`src/rtl/bus_master_if.sv`:
```
// Client request/response and two-phase slave bus bundle for bus_master.
interface bus_master_if #(
   parameter int unsigned ADDR_W = 16,
   parameter int unsigned DATA_W = 16
);
   localparam int unsigned CNT_W = 16;

   logic              req_valid;
   logic              req_ready;
   logic              req_write;
   logic [ADDR_W-1:0] req_addr;
   logic [DATA_W-1:0] req_wdata;
   logic              rsp_valid;
   logic [DATA_W-1:0] rsp_rdata;
   logic [CNT_W-1:0]  txn_count;
   logic              sel;
   logic              enable;
   logic              wr_dir;
   logic [ADDR_W-1:0] addr;
   logic [DATA_W-1:0] wdata;
   logic [DATA_W-1:0] rdata;

   modport master (
      input  req_valid, req_write, req_addr, req_wdata, rdata,
      output req_ready, rsp_valid, rsp_rdata, txn_count,
             sel, enable, wr_dir, addr, wdata
   );

   modport slave (
      output req_valid, req_write, req_addr, req_wdata, rdata,
      input  req_ready, rsp_valid, rsp_rdata, txn_count,
             sel, enable, wr_dir, addr, wdata
   );
endinterface

```
`src/rtl/bus_master.sv`:
```
// Single-outstanding bus master: client handshake -> SETUP/ACCESS bus cycle -> one-cycle response.
module bus_master #(
   parameter int unsigned ADDR_W = 16,
   parameter int unsigned DATA_W = 16
) (
   input logic          clk,
   input logic          rst,
   bus_master_if.master bus
);
   localparam int unsigned CNT_W = 16;

   typedef enum logic [2:0] {
      IDLE    = 3'd0,
      SETUP   = 3'd1,
      ACCESS  = 3'd2,
      CAPTURE = 3'd3,
      RESP    = 3'd4
   } state_t;

   state_t            state;
   state_t            state_next;

   logic              sel_d;
   logic              enable_d;
   logic              ready_d;
   logic              rsp_valid_d;

   logic              sel_q;
   logic              enable_q;
   logic              ready_q;
   logic              rsp_valid_q;

   logic              write_q;
   logic [ADDR_W-1:0] addr_q;
   logic [DATA_W-1:0] wdata_q;
   logic [DATA_W-1:0] rdata_q;
   logic [CNT_W-1:0]  txn_q;

   logic              handshake_c;

   // ready_q mirrors (state == IDLE), so the handshake never looks at anything but flops and req_valid
   assign handshake_c = bus.req_valid && ready_q;

   // State register
   always_ff @(posedge clk or posedge rst) begin
      if (rst) begin
         state <= IDLE;
      end else begin
         state <= state_next;
      end
   end

   // Next-state logic
   always_comb begin
      state_next = state;
      unique case (state)
         IDLE:    if (handshake_c) state_next = SETUP;
         SETUP:   state_next = ACCESS;
         ACCESS:  state_next = write_q ? RESP : CAPTURE;
         CAPTURE: state_next = RESP;
         RESP:    state_next = IDLE;
         default: state_next = IDLE;
      endcase
   end

   // Output decode of the upcoming state; registered below so outputs track the state register exactly
   always_comb begin
      sel_d       = 1'b0;
      enable_d    = 1'b0;
      ready_d     = 1'b0;
      rsp_valid_d = 1'b0;
      unique case (state_next)
         IDLE:    ready_d = 1'b1;
         SETUP:   sel_d = 1'b1;
         ACCESS: begin
            sel_d    = 1'b1;
            enable_d = 1'b1;
         end
         RESP:    rsp_valid_d = 1'b1;
         default: ;
      endcase
   end

   // Control output flops
   always_ff @(posedge clk or posedge rst) begin
      if (rst) begin
         sel_q       <= 1'b0;
         enable_q    <= 1'b0;
         ready_q     <= 1'b1;
         rsp_valid_q <= 1'b0;
      end else begin
         sel_q       <= sel_d;
         enable_q    <= enable_d;
         ready_q     <= ready_d;
         rsp_valid_q <= rsp_valid_d;
      end
   end

   // Request latch, read-data capture and completion counter
   always_ff @(posedge clk or posedge rst) begin
      if (rst) begin
         write_q <= 1'b0;
         addr_q  <= '0;
         wdata_q <= '0;
         rdata_q <= '0;
         txn_q   <= '0;
      end else begin
         if (handshake_c) begin
            write_q <= bus.req_write;
            addr_q  <= bus.req_addr;
            wdata_q <= bus.req_wdata;
         end
         if (state == CAPTURE) begin
            rdata_q <= bus.rdata;
         end
         if (state == RESP) begin
            txn_q <= txn_q + CNT_W'(1);
         end
      end
   end

   assign bus.req_ready = ready_q;
   assign bus.rsp_valid = rsp_valid_q;
   assign bus.rsp_rdata = rdata_q;
   assign bus.txn_count = txn_q;
   assign bus.sel       = sel_q;
   assign bus.enable    = enable_q;
   assign bus.wr_dir    = write_q;
   assign bus.addr      = addr_q;
   assign bus.wdata     = wdata_q;

   // Bus protocol invariants
   a_enable_needs_sel : assert property (@(posedge clk) disable iff (rst) bus.enable |-> bus.sel);
   a_rsp_single_pulse : assert property (@(posedge clk) disable iff (rst) bus.rsp_valid |=> !bus.rsp_valid);
   a_sel_max_two      : assert property (@(posedge clk) disable iff (rst)
                                         (bus.sel && $past(bus.sel)) |=> !bus.sel);

endmodule

```
`src/flat_wrapper.sv`:
```
// flat-port wrapper written by rule: the top's interface ports become plain ports
module bus_master_flat 
#(
   parameter int unsigned ADDR_W = 16,
   parameter int unsigned DATA_W = 16
)
  (clk, rst, bus_req_valid, bus_req_write, bus_req_addr, bus_req_wdata, bus_rdata, bus_req_ready, bus_rsp_valid, bus_rsp_rdata, bus_txn_count, bus_sel, bus_enable, bus_wr_dir, bus_addr, bus_wdata);
  bus_master_if #(.ADDR_W(ADDR_W), .DATA_W(DATA_W)) bus_i ();
  input logic clk;
  input logic rst;
  input wire logic [$bits(bus_i.req_valid)-1:0] bus_req_valid;
  input wire logic [$bits(bus_i.req_write)-1:0] bus_req_write;
  input wire logic [$bits(bus_i.req_addr)-1:0] bus_req_addr;
  input wire logic [$bits(bus_i.req_wdata)-1:0] bus_req_wdata;
  input wire logic [$bits(bus_i.rdata)-1:0] bus_rdata;
  output wire logic [$bits(bus_i.req_ready)-1:0] bus_req_ready;
  output wire logic [$bits(bus_i.rsp_valid)-1:0] bus_rsp_valid;
  output wire logic [$bits(bus_i.rsp_rdata)-1:0] bus_rsp_rdata;
  output wire logic [$bits(bus_i.txn_count)-1:0] bus_txn_count;
  output wire logic [$bits(bus_i.sel)-1:0] bus_sel;
  output wire logic [$bits(bus_i.enable)-1:0] bus_enable;
  output wire logic [$bits(bus_i.wr_dir)-1:0] bus_wr_dir;
  output wire logic [$bits(bus_i.addr)-1:0] bus_addr;
  output wire logic [$bits(bus_i.wdata)-1:0] bus_wdata;
  assign bus_i.req_valid = bus_req_valid;
  assign bus_i.req_write = bus_req_write;
  assign bus_i.req_addr = bus_req_addr;
  assign bus_i.req_wdata = bus_req_wdata;
  assign bus_i.rdata = bus_rdata;
  assign bus_req_ready = bus_i.req_ready;
  assign bus_rsp_valid = bus_i.rsp_valid;
  assign bus_rsp_rdata = bus_i.rsp_rdata;
  assign bus_txn_count = bus_i.txn_count;
  assign bus_sel = bus_i.sel;
  assign bus_enable = bus_i.enable;
  assign bus_wr_dir = bus_i.wr_dir;
  assign bus_addr = bus_i.addr;
  assign bus_wdata = bus_i.wdata;
  bus_master #(.ADDR_W(ADDR_W), .DATA_W(DATA_W)) u_core (.clk(clk), .rst(rst), .bus(bus_i));
endmodule
```
`config.mk`:
```
export PLATFORM = ihp-sg13g2
export DESIGN_NAME = bus_master_flat
export DESIGN_NICKNAME = d
export VERILOG_FILES = /design/src/rtl/bus_master_if.sv /design/src/rtl/bus_master.sv /design/src/flat_wrapper.sv
export SDC_FILE = /design/constraint.sdc
export NUM_CORES = 1
export LEC_CHECK = 0
export BUFFER_PORTS_ARGS = -buffer_cell sg13g2_buf_2
export CAP_MARGIN = 20
export CORE_MARGIN = 24
export CORE_UTILIZATION = 49
export DETAILED_ROUTE_END_ITERATION = 12
export PLACE_DENSITY = 0.82
export SYNTH_ARGS = -nofsm -noshare
export SYNTH_HDL_FRONTEND = slang
export SYNTH_SLANG_ARGS = --single-unit
```
`constraint.sdc`:
```
create_clock -name clk -period 2.9 [get_ports clk]
set_clock_uncertainty 0.2 [all_clocks]
set_input_delay 0.58 -clock clk [delete_from_list [all_inputs] [get_ports clk]]
set_output_delay 0.58 -clock clk [all_outputs]
set_load 0.01 [all_outputs]
```
# ---- After elaboration in Yosys (flattened, before gate mapping)
# Index checks and enable logic that the tools add are counted.
dict set report op_classes {
  add_sub_neg 1
  mul 0
  div_mod_pow 0
  n_lt_le_gt_ge 0
  n_eq_ne 7
  shifts 0
  mux 7
  n_bitwise 0
  reduce_logical 4
}
# op n
set ops {}
lappend ops {{adder 16 x 1 -> 16 bit (second input constant)} 1}
lappend ops {{case mux 3 bit (4 select lines)} 1}
lappend ops {{equality test 3 x 2 -> 1 bit (second input constant)} 3}
lappend ops {{equality test 3 x 1 -> 1 bit (second input constant)} 2}
lappend ops {{equality test 3 bit (second input constant)} 2}
lappend ops {{zero test 3 bit} 2}
lappend ops {{2-to-1 mux 3 bit} 2}
lappend ops {{2-to-1 mux 1 bit} 4}
lappend ops {{OR reduction 2 bit} 1}
lappend ops {{logical AND 1 bit} 1}
dict set report totals {
  ff_bits 72
  latchBits 0
  ramBits 0
  rom_bits 0
  in_bits 52
  out_inout_bits 69
  word_cells 29
  n_memories 0
}

# ---- Depth between registers and ports, before layout
# Gate-level depths: netlist of run 1.
dict set report logic_depth {
  ltp_word 6
  ltp_mapped 5
  mapped_depth_nobuf 4
}

# ---- Worst setup path after synthesis of run 1
# OpenSTA, ideal clock, no wires.
dict set report synth_timing {
  kind {input to register}
  startpoint {input bus_req_valid}
  endpoint {register u_core.write_q (netlist: u_core.bus.wr_dir)}
  t_arrival_ns 1.226
  required_time_ns 2.578
  slack_ns 1.352
  cell_stages 4
  n_path_buf 2
  cell_sequence {nor2b_1 buf_1 buf_1 mux2_1}
}
dict set report synth_via {
  elab_chain_len 1
}
# element line
set synth_lines {}
lappend synth_lines {{start, declared} flat_wrapper.sv:11} ;# input wire logic [$bits(bus_i.req_valid)-1:0] bus_req_valid;
lappend synth_lines {{logical AND 1 bit} bus_master.sv:42} ;# assign handshake_c = bus.req_valid && ready_q;
lappend synth_lines {{end signal, assigned} bus_master.sv:109} ;# write_q <= bus.req_write;
lappend synth_lines {{end, declared} bus_master.sv:33} ;# logic write_q;
# No other way between the ends.
# A chain may end at the register's enable or synchronous reset.

# ---- Final worst setup path of run 1
dict set report layout_timing {
  startpoint {input bus_req_valid}
  endpoint {register u_core.addr_q[3] (netlist: u_core.bus.addr[3])}
}
dict set report layout_via {
  elab_chain_len 1
}
# element line
set layout_lines {}
lappend layout_lines {{logical AND 1 bit} bus_master.sv:42}
lappend layout_lines {{end signal, assigned} bus_master.sv:110} ;# addr_q <= bus.req_addr;
lappend layout_lines {{end, declared} bus_master.sv:34} ;# logic [ADDR_W-1:0] addr_q;
# No other way between the ends.

==> flow_metrics.py, run 1 <==
metrics = {
    "pwr": {
        "p_sw_share_pct": 21.5,
        "p_per_area_nw_per_um2": 524,
        "internal_power_w": 0.00275,
        "p_comb_share_pct": 22.7,
        "ir_drop_uv": 3110,
        "p_clk_share_pct": 19.6,
        "p_leak_nw": 259,
        "seq_power_share_pct": 57.7,
        "p_sw_w": 0.000751,
    },
    "critical_path": {
        "crit_top_cell": "buf_1",
        "path_class": "input pin to register",
        "critPathMaxStageDelay_ns": 0.26,
        "crit_path_start_kind": "input pin",
        "rr_startpoint": "u_core.bus.txn_count[1]$_DFFE_PP0P_",
        "arrival_ns": 1.53,
        "path_cells": "buf_2, nor2b_1, buf_1, buf_1, mux2_1",
        "path_delay_family": "buffers and inverters",
        "crit_path_end_kind": "register",
        "crit_start": "bus_req_valid",
        "crit_fanout": 8,
        "slowest_stage": "buf_1",
        "worstPathRequired_ns": 2.91,
        "crit_buf_inv": 3,
    },
    "clocking": {
        "ctsResizeCount": 0,
        "worstSkewPairLatency_ns": 0.33,
        "cts_tree": "built",
        "htree_num_levels": 4,
        "cts.sinks": 71,
        "clockRootBuffer": "buf_4",
        "cts_buffer_depth": 2,
        "clk_transition_reported_paths_ns": 0.03,
        "cts_setup_buffers": 0,
        "cts_hold_buf": 0,
        "cts_buffers": 17,
    },
    "hold_path": {
        "worstHoldStart": "u_core.bus.txn_count[15]$_DFFE_PP0P_",
        "min_path_type": "register to register",
    },
    "place": {
        "portBuffers": 120,
        "hpwl_mm": 8.79,
        "gp_congestion": 0.541,
        "place_area_sq_um": 6230,
    },
    "timing": {
        "hold_viol": 0,
        "drv_fanout": 1,
        "timing.final.crit_share_pct": 52.3,
        "slew-limit-headroom_pct": 90.7,
        "tightest_slew_ns": 0.234,
        "fmax_mhz": 659,
        "slew_viol_final": 0,
        "min_period_ns": 1.52,
        "tns_ns": 0,
        "rsz0062_at_grt": "false",
        "setup_viol": 0,
    },
    "synthesis": {
        "synthTopCellsByArea": "dfrbpq_1 69%, mux2_1 18%, xnor2_1 4.0%",
        "syn_area_per_cell_sq_um": 27.1,
        "yosysWarnings": 1,
        "synth_cell_types": 21,
        "ys_ff_latch": 71,
        "syn_inst": 187,
        "yosysTopAreaCell": "dfrbpq_1",
        "synth_top_area_share_pct": 68.7,
        "yosysSeqAreaShare_pct": 68.7,
        "syn_area_sq_um": 5060,
        "synth_nets": 239,
    },
    "grt": {
        "antenna_found_initial": 0,
        "grt_max_degree": 17,
        "grt_usage_pct": 6.71,
        "overflow": 0,
        "grt_pass1_vias": 2086,
        "grt_pass1_wl_mm": 15.8,
    },
    "job": {
        "cap_violations": 0,
    },
    "run_status": {
        "violations": "fanout limit",
        "status": "finished with violations",
    },
    "routing": {
        "drtAntennaViolNets": 0,
        "drc": 0,
        "vias_per_cell": 5.48,
        "vias": 1890,
        "drt_pass1_iterations": 4,
        "drt_wl_total_mm": 10.7,
        "wire_per_inst_um": 31.1,
        "drt-initial-drc-count": 68,
    },
    "die": {
        "num_rows": 26,
        "coreArea_sq_um": 9950,
        "io_pins": 121,
        "design.die.area_sq_um": 22400,
        "start_util_pct": 50.9,
        "dieHeight_um": 150,
        "taps": 0,
        "die_w_um": 150,
    },
    "cells_and_area": {
        "num_antenna_cells": 0,
        "final_cell_mix": "122 x buf_2, 71 x dfrbpq_1, 49 x mux2_1",
        "layout-drive-gt1-share_pct": 40.9,
        "layout.nets": 390,
        "area_growth_pct": 31.7,
        "regArea_sq_um": 3480,
        "n_fill_cell": 447,
        "final_area_sq_um": 6670,
        "multi_input_area_sq_um": 1490,
        "layout_commonest_cell": "buf_2",
    },
}
-- registers in the layout, summed over array words and instances (netlist names) --
| signal | cells |
|---|---|
| u_core.state | 2 |
| u_core.bus.req_ready | 1 |
| u_core.bus.rsp_valid | 1 |
| u_core.bus.enable | 1 |
| u_core.bus.wr_dir | 1 |
| u_core.bus.wdata | 16 |
| u_core.bus.sel | 1 |
| u_core.bus.rsp_rdata | 16 |
| u_core.bus.txn_count | 16 |
| u_core.bus.addr | 16 |
-- stage by stage --
stage          worst slack [ns]  cells  util [%]  hold slack (ns)  total power, W
4_1_cts                    1.40    345      67.0           0.0957         0.00354
2_1_floorplan             0.674    187         -           0.0830         0.00242
3_3_place_gp               1.09    319      62.6           0.0766         0.00282
5_1_grt                    1.34    345      67.0            0.112         0.00367
6_report                   1.38    345      67.0           0.0897         0.00350
3_5_place_dp               1.05    319      62.6           0.0867         0.00285
-- final cells by class --
| cell class | count | area share (%) |
|---|---|---|
| Timing Repair Buffer | 139 | 18.4 |
| Inverter | 5 | 0.408 |
| Multi-Input combinational cell | 104 | 22.4 |
| Clock inverter | 9 | 0.735 |
| Clock buffer | 17 | 5.88 |
| Sequential cell | 71 | 52.2 |
-- routing by layer --
layer	track usage, %	up-vias	routed length, um
Metal5	0	-	0
Metal4	0	0	44
Metal3	9.66	8	4400
Metal2	18.2	868	6280
Metal1	-	1014	-
-- path summary, 6_finish.rpt --
path                                                   endpoint  slack, ns  cells past startpoint
min in group asynchronous       u_core.bus.addr[11]$_DFFE_PP0P_       0.38                      2
max in group asynchronous      u_core.bus.wdata[13]$_DFFE_PP0P_       1.51                      5
max reg2reg                u_core.bus.txn_count[11]$_DFFE_PP0P_       1.49                      5
max                              u_core.bus.addr[3]$_DFFE_PP0P_       1.38                      5
min reg2reg                u_core.bus.txn_count[15]$_DFFE_PP0P_       0.09                      1
min                        u_core.bus.txn_count[15]$_DFFE_PP0P_       0.09                      1
-- power groups by stage --
stage          logic [W]  clock network, W  registers (W)
6_report        0.000792          0.000685        0.00202
5_1_grt         0.000865          0.000747        0.00206
4_1_cts         0.000816          0.000699        0.00202
3_5_place_dp    0.000810                 0        0.00203
3_3_place_gp    0.000791                 0        0.00203
2_1_floorplan   0.000334                 0        0.00208
-- worst reg2reg max path, stage by stage (launching register included) --
cell	delay, ns
dfrbpq_1	0.25
nand4_1	0.19
nor4_2	0.17
buf_1	0.20
nand4_1	0.16
xnor2_1	0.12
-- cells in the mapped netlist, drive strengths merged --
master  count
nand2b      2
nand2       4
xnor2      14
inv         5
nor3        4
or2         1
mux2       49
nand3b      2
nor2        8
xor2        2
nor2b       1
nand3       5
buf         7
nor4        1
dfrbpq     71
and2        2
a21oi       3
and3        1
nand4       5
-- kinds of logic (layout without fill, tap and decap cells) --
family                 after synthesis  count (layout)  synth area share [%]
flip-flops                          71              71                  68.7
buffers and inverters               12             170                  1.86
AND/OR/NAND/NOR                     36              36                  6.77
AO/OA/AOI/OAI                        3               3                 0.537
XOR/XNOR                            16              16                  4.59
multiplexers                        49              49                  17.6
(Power assumes the default switching activity.)
==> run 2: changes to the inputs <==
Settings changed: CORE_UTILIZATION 49 to 44, PLACE_DENSITY 0.82 to 0.77.
Clock period 2.9 ns to 1.3 ns, I/O delays scaled along.
==> run 2 against run 1 <==
  * The run still ends with fanout limit unresolved
  * Die area up 7.7%
  * Cell count increased by 20%
  * Flip-flop and latch count unchanged
  * Routed wire length up 13%
  * Worst hold slack lost 0.013 ns
  * Cell area is 16% higher
  * Critical path type is now register to register
  * Clock-buffer cell count rose by 6
  * Via count grew 13%
  * Sequential share of layout area down 7.3 points
  * Total power up 130%
  * Combinational power grew to 2.6 times the previous value
==> flow_metrics.py, run 2 (synthesized netlist as in run 1, its figures left out) <==
metrics = {
    "clocking": {
        "cts_buffers": 17,
        "cts.sinks": 71,
        "worstSkewPairLatency_ns": 0.33,
        "clockRootBuffer": "buf_4",
        "cts_buffer_depth": 2,
        "cts_tree": "built",
        "clk_transition_reported_paths_ns": 0.03,
        "htree_num_levels": 4,
    },
    "critical_path": {
        "path_class": "register to register",
        "path_cells": "nand4_1, nor4_2, buf_2, nand4_1, xnor2_1",
        "critPathMaxStageDelay_ns": 0.23,
        "ff2ff_setup_slack_ns": 0.02,
        "crit_top_cell": "nand4_1",
        "crit_buf_inv": 1,
        "slowest_stage": "nor4_2",
        "crit_fanout": 3,
        "crit_path_end_kind": "register",
        "worstPathRequired_ns": 1.32,
        "crit_path_start_kind": "register",
        "arrival_ns": 1.30,
        "path_delay_family": "simple AND/OR/NAND/NOR gates",
    },
    "routing": {
        "drt-initial-drc-count": 82,
        "vias_per_cell": 5.18,
        "drt_wl_total_mm": 12.1,
        "drc": 0,
        "wl_metal4_um": 0,
        "drt_pass1_iterations": 4,
        "route.metal3.wl_mm": 5.28,
        "vias": 2145,
        "drtAntennaViolNets": 0,
        "metal2_length_mm": 6.84,
        "wire_per_inst_um": 29.3,
    },
    "timing": {
        "min_period_ns": 1.28,
        "rsz0062_at_grt": "true",
        "hold_viol": 0,
        "fin_ws_ns": 0.0172,
        "hold_ws_ns": 0.0768,
        "tightest_slew_ns": 0.194,
        "timing.final.crit_share_pct": 98.7,
        "slew-limit-headroom_pct": 92.3,
        "drv_fanout": 1,
        "setup_viol": 0,
        "slew_viol_final": 0,
        "fmax_mhz": 780,
    },
    "die": {
        "coreArea_sq_um": 10900,
        "taps": 0,
        "die_w_um": 155,
        "dieHeight_um": 155,
        "start_util_pct": 46.4,
        "io_pins": 121,
        "num_rows": 27,
        "design.die.area_sq_um": 24100,
    },
    "pwr": {
        "p_leak_nw": 274,
        "total_power_w": 0.00813,
        "p_per_area_nw_per_um2": 1050,
        "ir_drop_uv": 10300,
    },
    "cells_and_area": {
        "post-route-util_pct": 71.1,
        "layout-drive-gt1-share_pct": 38.6,
        "layout_commonest_cell": "buf_2",
        "num_antenna_cells": 0,
        "layout.nets": 453,
        "final_area_sq_um": 7760,
        "area_growth_pct": 53.3,
        "final_cell_mix": "128 x buf_2, 67 x dfrbpq_1, 50 x dlygate4sd3_1",
    },
    "job": {
        "cap_violations": 0,
    },
    "grt": {
        "antenna_found_initial": 0,
        "grt_max_degree": 17,
        "grt_pass1_vias": 2473,
        "grt_usage_pct": 7.17,
        "grt_pass1_wl_mm": 18.6,
        "overflow": 0,
    },
    "place": {
        "pre_cts_slack_ns": -0.000768,
        "gp_congestion": 0.559,
        "place_area_sq_um": 6430,
        "portBuffers": 120,
        "hpwl_mm": 8.79,
    },
    "run_status": {
        "status": "finished with violations",
        "violations": "fanout limit",
    },
    "hold_path": {
        "min_path_type": "register to register",
    },
}
## run 2: cell types whose count changed in the layout (fill, tap and decap cells not counted)
cell           previous run  this run
dlygate4sd3_1             0        50
inv_1                    14        13
buf_4                     1         2
dfrbpq_2                  0         4
inv_2                     0         1
buf_1                    17        22
dfrbpq_1                 71        67
buf_8                    16        23
buf_2                   122       128
## run 2: cell type report
type                       instances  area (sq um)
sequential                        71          3490
clock buffer                      23           435
multi-input combinational        104          1490
clock inverter                     9          49.0
inverter                           5          29.0
timing repair buffer             202          2270
fill                             453          3160
## run 2: final timing paths
check	startpoint	end	depth (start not counted)
min in group asynchronous	rst	u_core.bus.wdata[10]$_DFFE_PP0P_	3
setup / recovery	u_core.bus.txn_count[3]$_DFFE_PP0P_	u_core.bus.txn_count[11]$_DFFE_PP0P_	5
hold reg to reg	u_core.bus.txn_count[15]$_DFFE_PP0P_	u_core.bus.txn_count[15]$_DFFE_PP0P_	1
hold / removal	u_core.bus.txn_count[15]$_DFFE_PP0P_	u_core.bus.txn_count[15]$_DFFE_PP0P_	1
max in group asynchronous	rst	u_core.bus.txn_count[4]$_DFFE_PP0P_	5
setup reg to reg	u_core.bus.txn_count[3]$_DFFE_PP0P_	u_core.bus.txn_count[11]$_DFFE_PP0P_	5
## run 2: where the power goes
group	total, W	switching (W)	internal (W)
Combinational	0.00205	0.000866	0.00118
Sequential	0.00447	0.000297	0.00418
Clock	0.00161	0.000610	0.000999
## run 2: per-layer routing
metal	GRT usage (%)	vias up	share of wire, %
Metal5	0	-	0
Metal4	0	0	0
Metal3	11.1	0	44
Metal2	18.4	994	56
Metal1	-	1151	-
## run 2: worst reg2reg max path, stage by stage, from the launching register on
cell	delay, ns
dfrbpq_2	0.19
nand4_1	0.15
nor4_2	0.23
buf_2	0.14
nand4_1	0.13
xnor2_1	0.12
## run 2: stage by stage
stage	setup TNS [ns]	instances
global placement	0	328
global route	-0.170	414
floorplan	-0.0136	187
finish	0	414
detailed placement	-0.000768	328
CTS	0	409
## run 2: repair_timing
item,CTS,global route
gates resized for setup,0,2
pin swaps,1,2
setup buffers,0,4
endpoints found under the setup margin,2,6
hold endpoints to repair,49,4
hold buffers,49,1
==> run 3: changes to the inputs <==
==> constraint.sdc (replaced) <==
create_clock -name clk -period 1.3 [get_ports clk]
set_clock_uncertainty 0.2 [all_clocks]
set_input_delay 0.13 -clock clk [delete_from_list [all_inputs] [get_ports clk]]
set_output_delay 0.13 -clock clk [all_outputs]
set_load 0.01 [all_outputs]
==> run 3 against run 2 <==
  * The run still ends with fanout limit unresolved
  * Worst hold slack got worse by 0.041 ns
  * Cell count shrank 0.24%
  * Clock-buffer cell count unchanged
==> flow_metrics.py, run 3 (synthesized netlist as in run 1, its figures left out) <==
metrics = {
    "grt": {
        "grt_pass1_vias": 2429,
        "antenna_found_initial": 0,
        "grt_pass1_wl_mm": 18.4,
        "grt_usage_pct": 7.16,
        "overflow": 0,
        "grt_max_degree": 17,
    },
    "run_status": {
        "status": "finished with violations",
        "violations": "fanout limit",
    },
    "hold_path": {
        "hold_depth": 4,
        "min_path_type": "input pin to register",
    },
    "clocking": {
        "worstSkewPairLatency_ns": 0.33,
        "cts.sinks": 71,
        "clk_transition_reported_paths_ns": 0.03,
        "htree_num_levels": 4,
        "cts_tree": "built",
        "cts_buffers": 17,
        "cts_buffer_depth": 2,
        "clockRootBuffer": "buf_4",
    },
    "routing": {
        "drtAntennaViolNets": 0,
        "drt_pass1_iterations": 4,
        "wire_per_inst_um": 29.6,
        "drc": 0,
        "vias_per_cell": 5.13,
        "vias": 2118,
        "drt_wl_total_mm": 12.2,
        "drt-initial-drc-count": 99,
    },
    "timing": {
        "timing.final.crit_share_pct": 97.1,
        "setup_viol": 0,
        "rsz0062_at_grt": "true",
        "fmax_mhz": 792,
        "tns_ns": 0,
        "tightest_slew_ns": 0.229,
        "min_period_ns": 1.26,
        "slew_viol_final": 0,
        "slew-limit-headroom_pct": 90.9,
        "hold_viol": 0,
        "hold_ws_ns": 0.0356,
        "drv_fanout": 1,
    },
    "cells_and_area": {
        "final_area_sq_um": 7690,
        "post-route-util_pct": 70.4,
        "layout_commonest_cell": "buf_2",
        "layout-drive-gt1-share_pct": 38.5,
        "num_antenna_cells": 0,
        "area_growth_pct": 52.0,
        "layout.nets": 452,
        "final_cell_mix": "129 x buf_2, 67 x dfrbpq_1, 50 x dlygate4sd3_1",
    },
    "die": {
        "io_pins": 121,
        "start_util_pct": 46.4,
        "die_w_um": 155,
        "coreArea_sq_um": 10900,
        "design.die.area_sq_um": 24100,
        "dieHeight_um": 155,
        "num_rows": 27,
        "taps": 0,
    },
    "critical_path": {
        "path_class": "register to register",
        "worstPathRequired_ns": 1.31,
        "arrival_ns": 1.27,
        "path_cells": "nand4_1, nor4_2, buf_8, buf_2, nand2_1, xnor2_1",
        "crit_path_start_kind": "register",
        "critPathMaxStageDelay_ns": 0.21,
        "crit_fanout": 8,
        "crit_path_end_kind": "register",
        "ff2ff_setup_slack_ns": 0.04,
        "worst-r2r-cell-count": 6,
        "slowest_stage": "nor4_2",
    },
    "job": {
        "cap_violations": 0,
    },
    "place": {
        "hpwl_mm": 8.71,
        "gp_congestion": 0.555,
        "portBuffers": 120,
        "place_area_sq_um": 6360,
    },
    "pwr": {
        "p_per_area_nw_per_um2": 1050,
        "ir_drop_uv": 9070,
        "p_leak_nw": 276,
    },
}
-- run 3: changes by cell type in the layout (fill, tap and decap cells not counted), sizes merged --
cell | previous run | this run
buf | 175 | 174
-- run 3: final timing paths --
kind | start | to
min in group asynchronous | rst | u_core.bus.addr[13]$_DFFE_PP0P_
setup / recovery | u_core.bus.txn_count[1]$_DFFE_PP0P_ | u_core.bus.txn_count[8]$_DFFE_PP0P_
hold reg to reg | u_core.bus.txn_count[4]$_DFFE_PP0P_ | u_core.bus.txn_count[4]$_DFFE_PP0P_
setup reg to reg | u_core.bus.txn_count[1]$_DFFE_PP0P_ | u_core.bus.txn_count[8]$_DFFE_PP0P_
max in group asynchronous | rst | u_core.bus.txn_count[12]$_DFFE_PP0P_
hold / removal | bus_req_valid | u_core.bus.wdata[8]$_DFFE_PP0P_
-- run 3: area by class of cell --
cell class	instances	area, sq um
clock buffer	23	435
clock inverter	9	49.0
fill	461	3230
inverter	5	29.0
multi-input combinational	104	1500
sequential	71	3490
timing repair buffer	201	2200
-- run 3: where the power goes --
group | internal [W] | switching, W
sequential | 0.00418 | 0.000312
clock | 0.000999 | 0.000608
combinational | 0.00114 | 0.000847
total | 0.00631 | 0.00177
-- run 3: repair_timing --
action,CTS,global route
hold buffers,50,0
setup buffers,0,4
endpoints found under the setup margin,2,5
gates resized for setup,0,2
pin swaps,1,4
hold endpoints to repair,55,0
-- run 3: layer usage --
layer / routed length (um) / vias to the layer above / track usage [%]
Metal2: 7000 / 962 / 18.4
Metal5: 0 / - / 0
Metal3: 5160 / 15 / 11.0
Metal4: 76 / 0 / 0
Metal1: - / 1141 / -
-- run 3: worst max-delay path: cells and delay by family (launching register included) --
kind,cells,cell delay [ns]
simple gates,3,0.43
flops,1,0.20
xor+xnor,1,0.10
buf+inv,2,0.21
-- run 3: per-stage QoR --
stage                     power (W)  cells  setup WS, ns
after floorplan             0.00539    187      -0.00858
after global placement      0.00635    327        0.0527
after detailed placement    0.00639    327      0.000348
after CTS                   0.00812    409        0.0287
after global routing        0.00848    413       -0.0472
final                       0.00808    413        0.0373
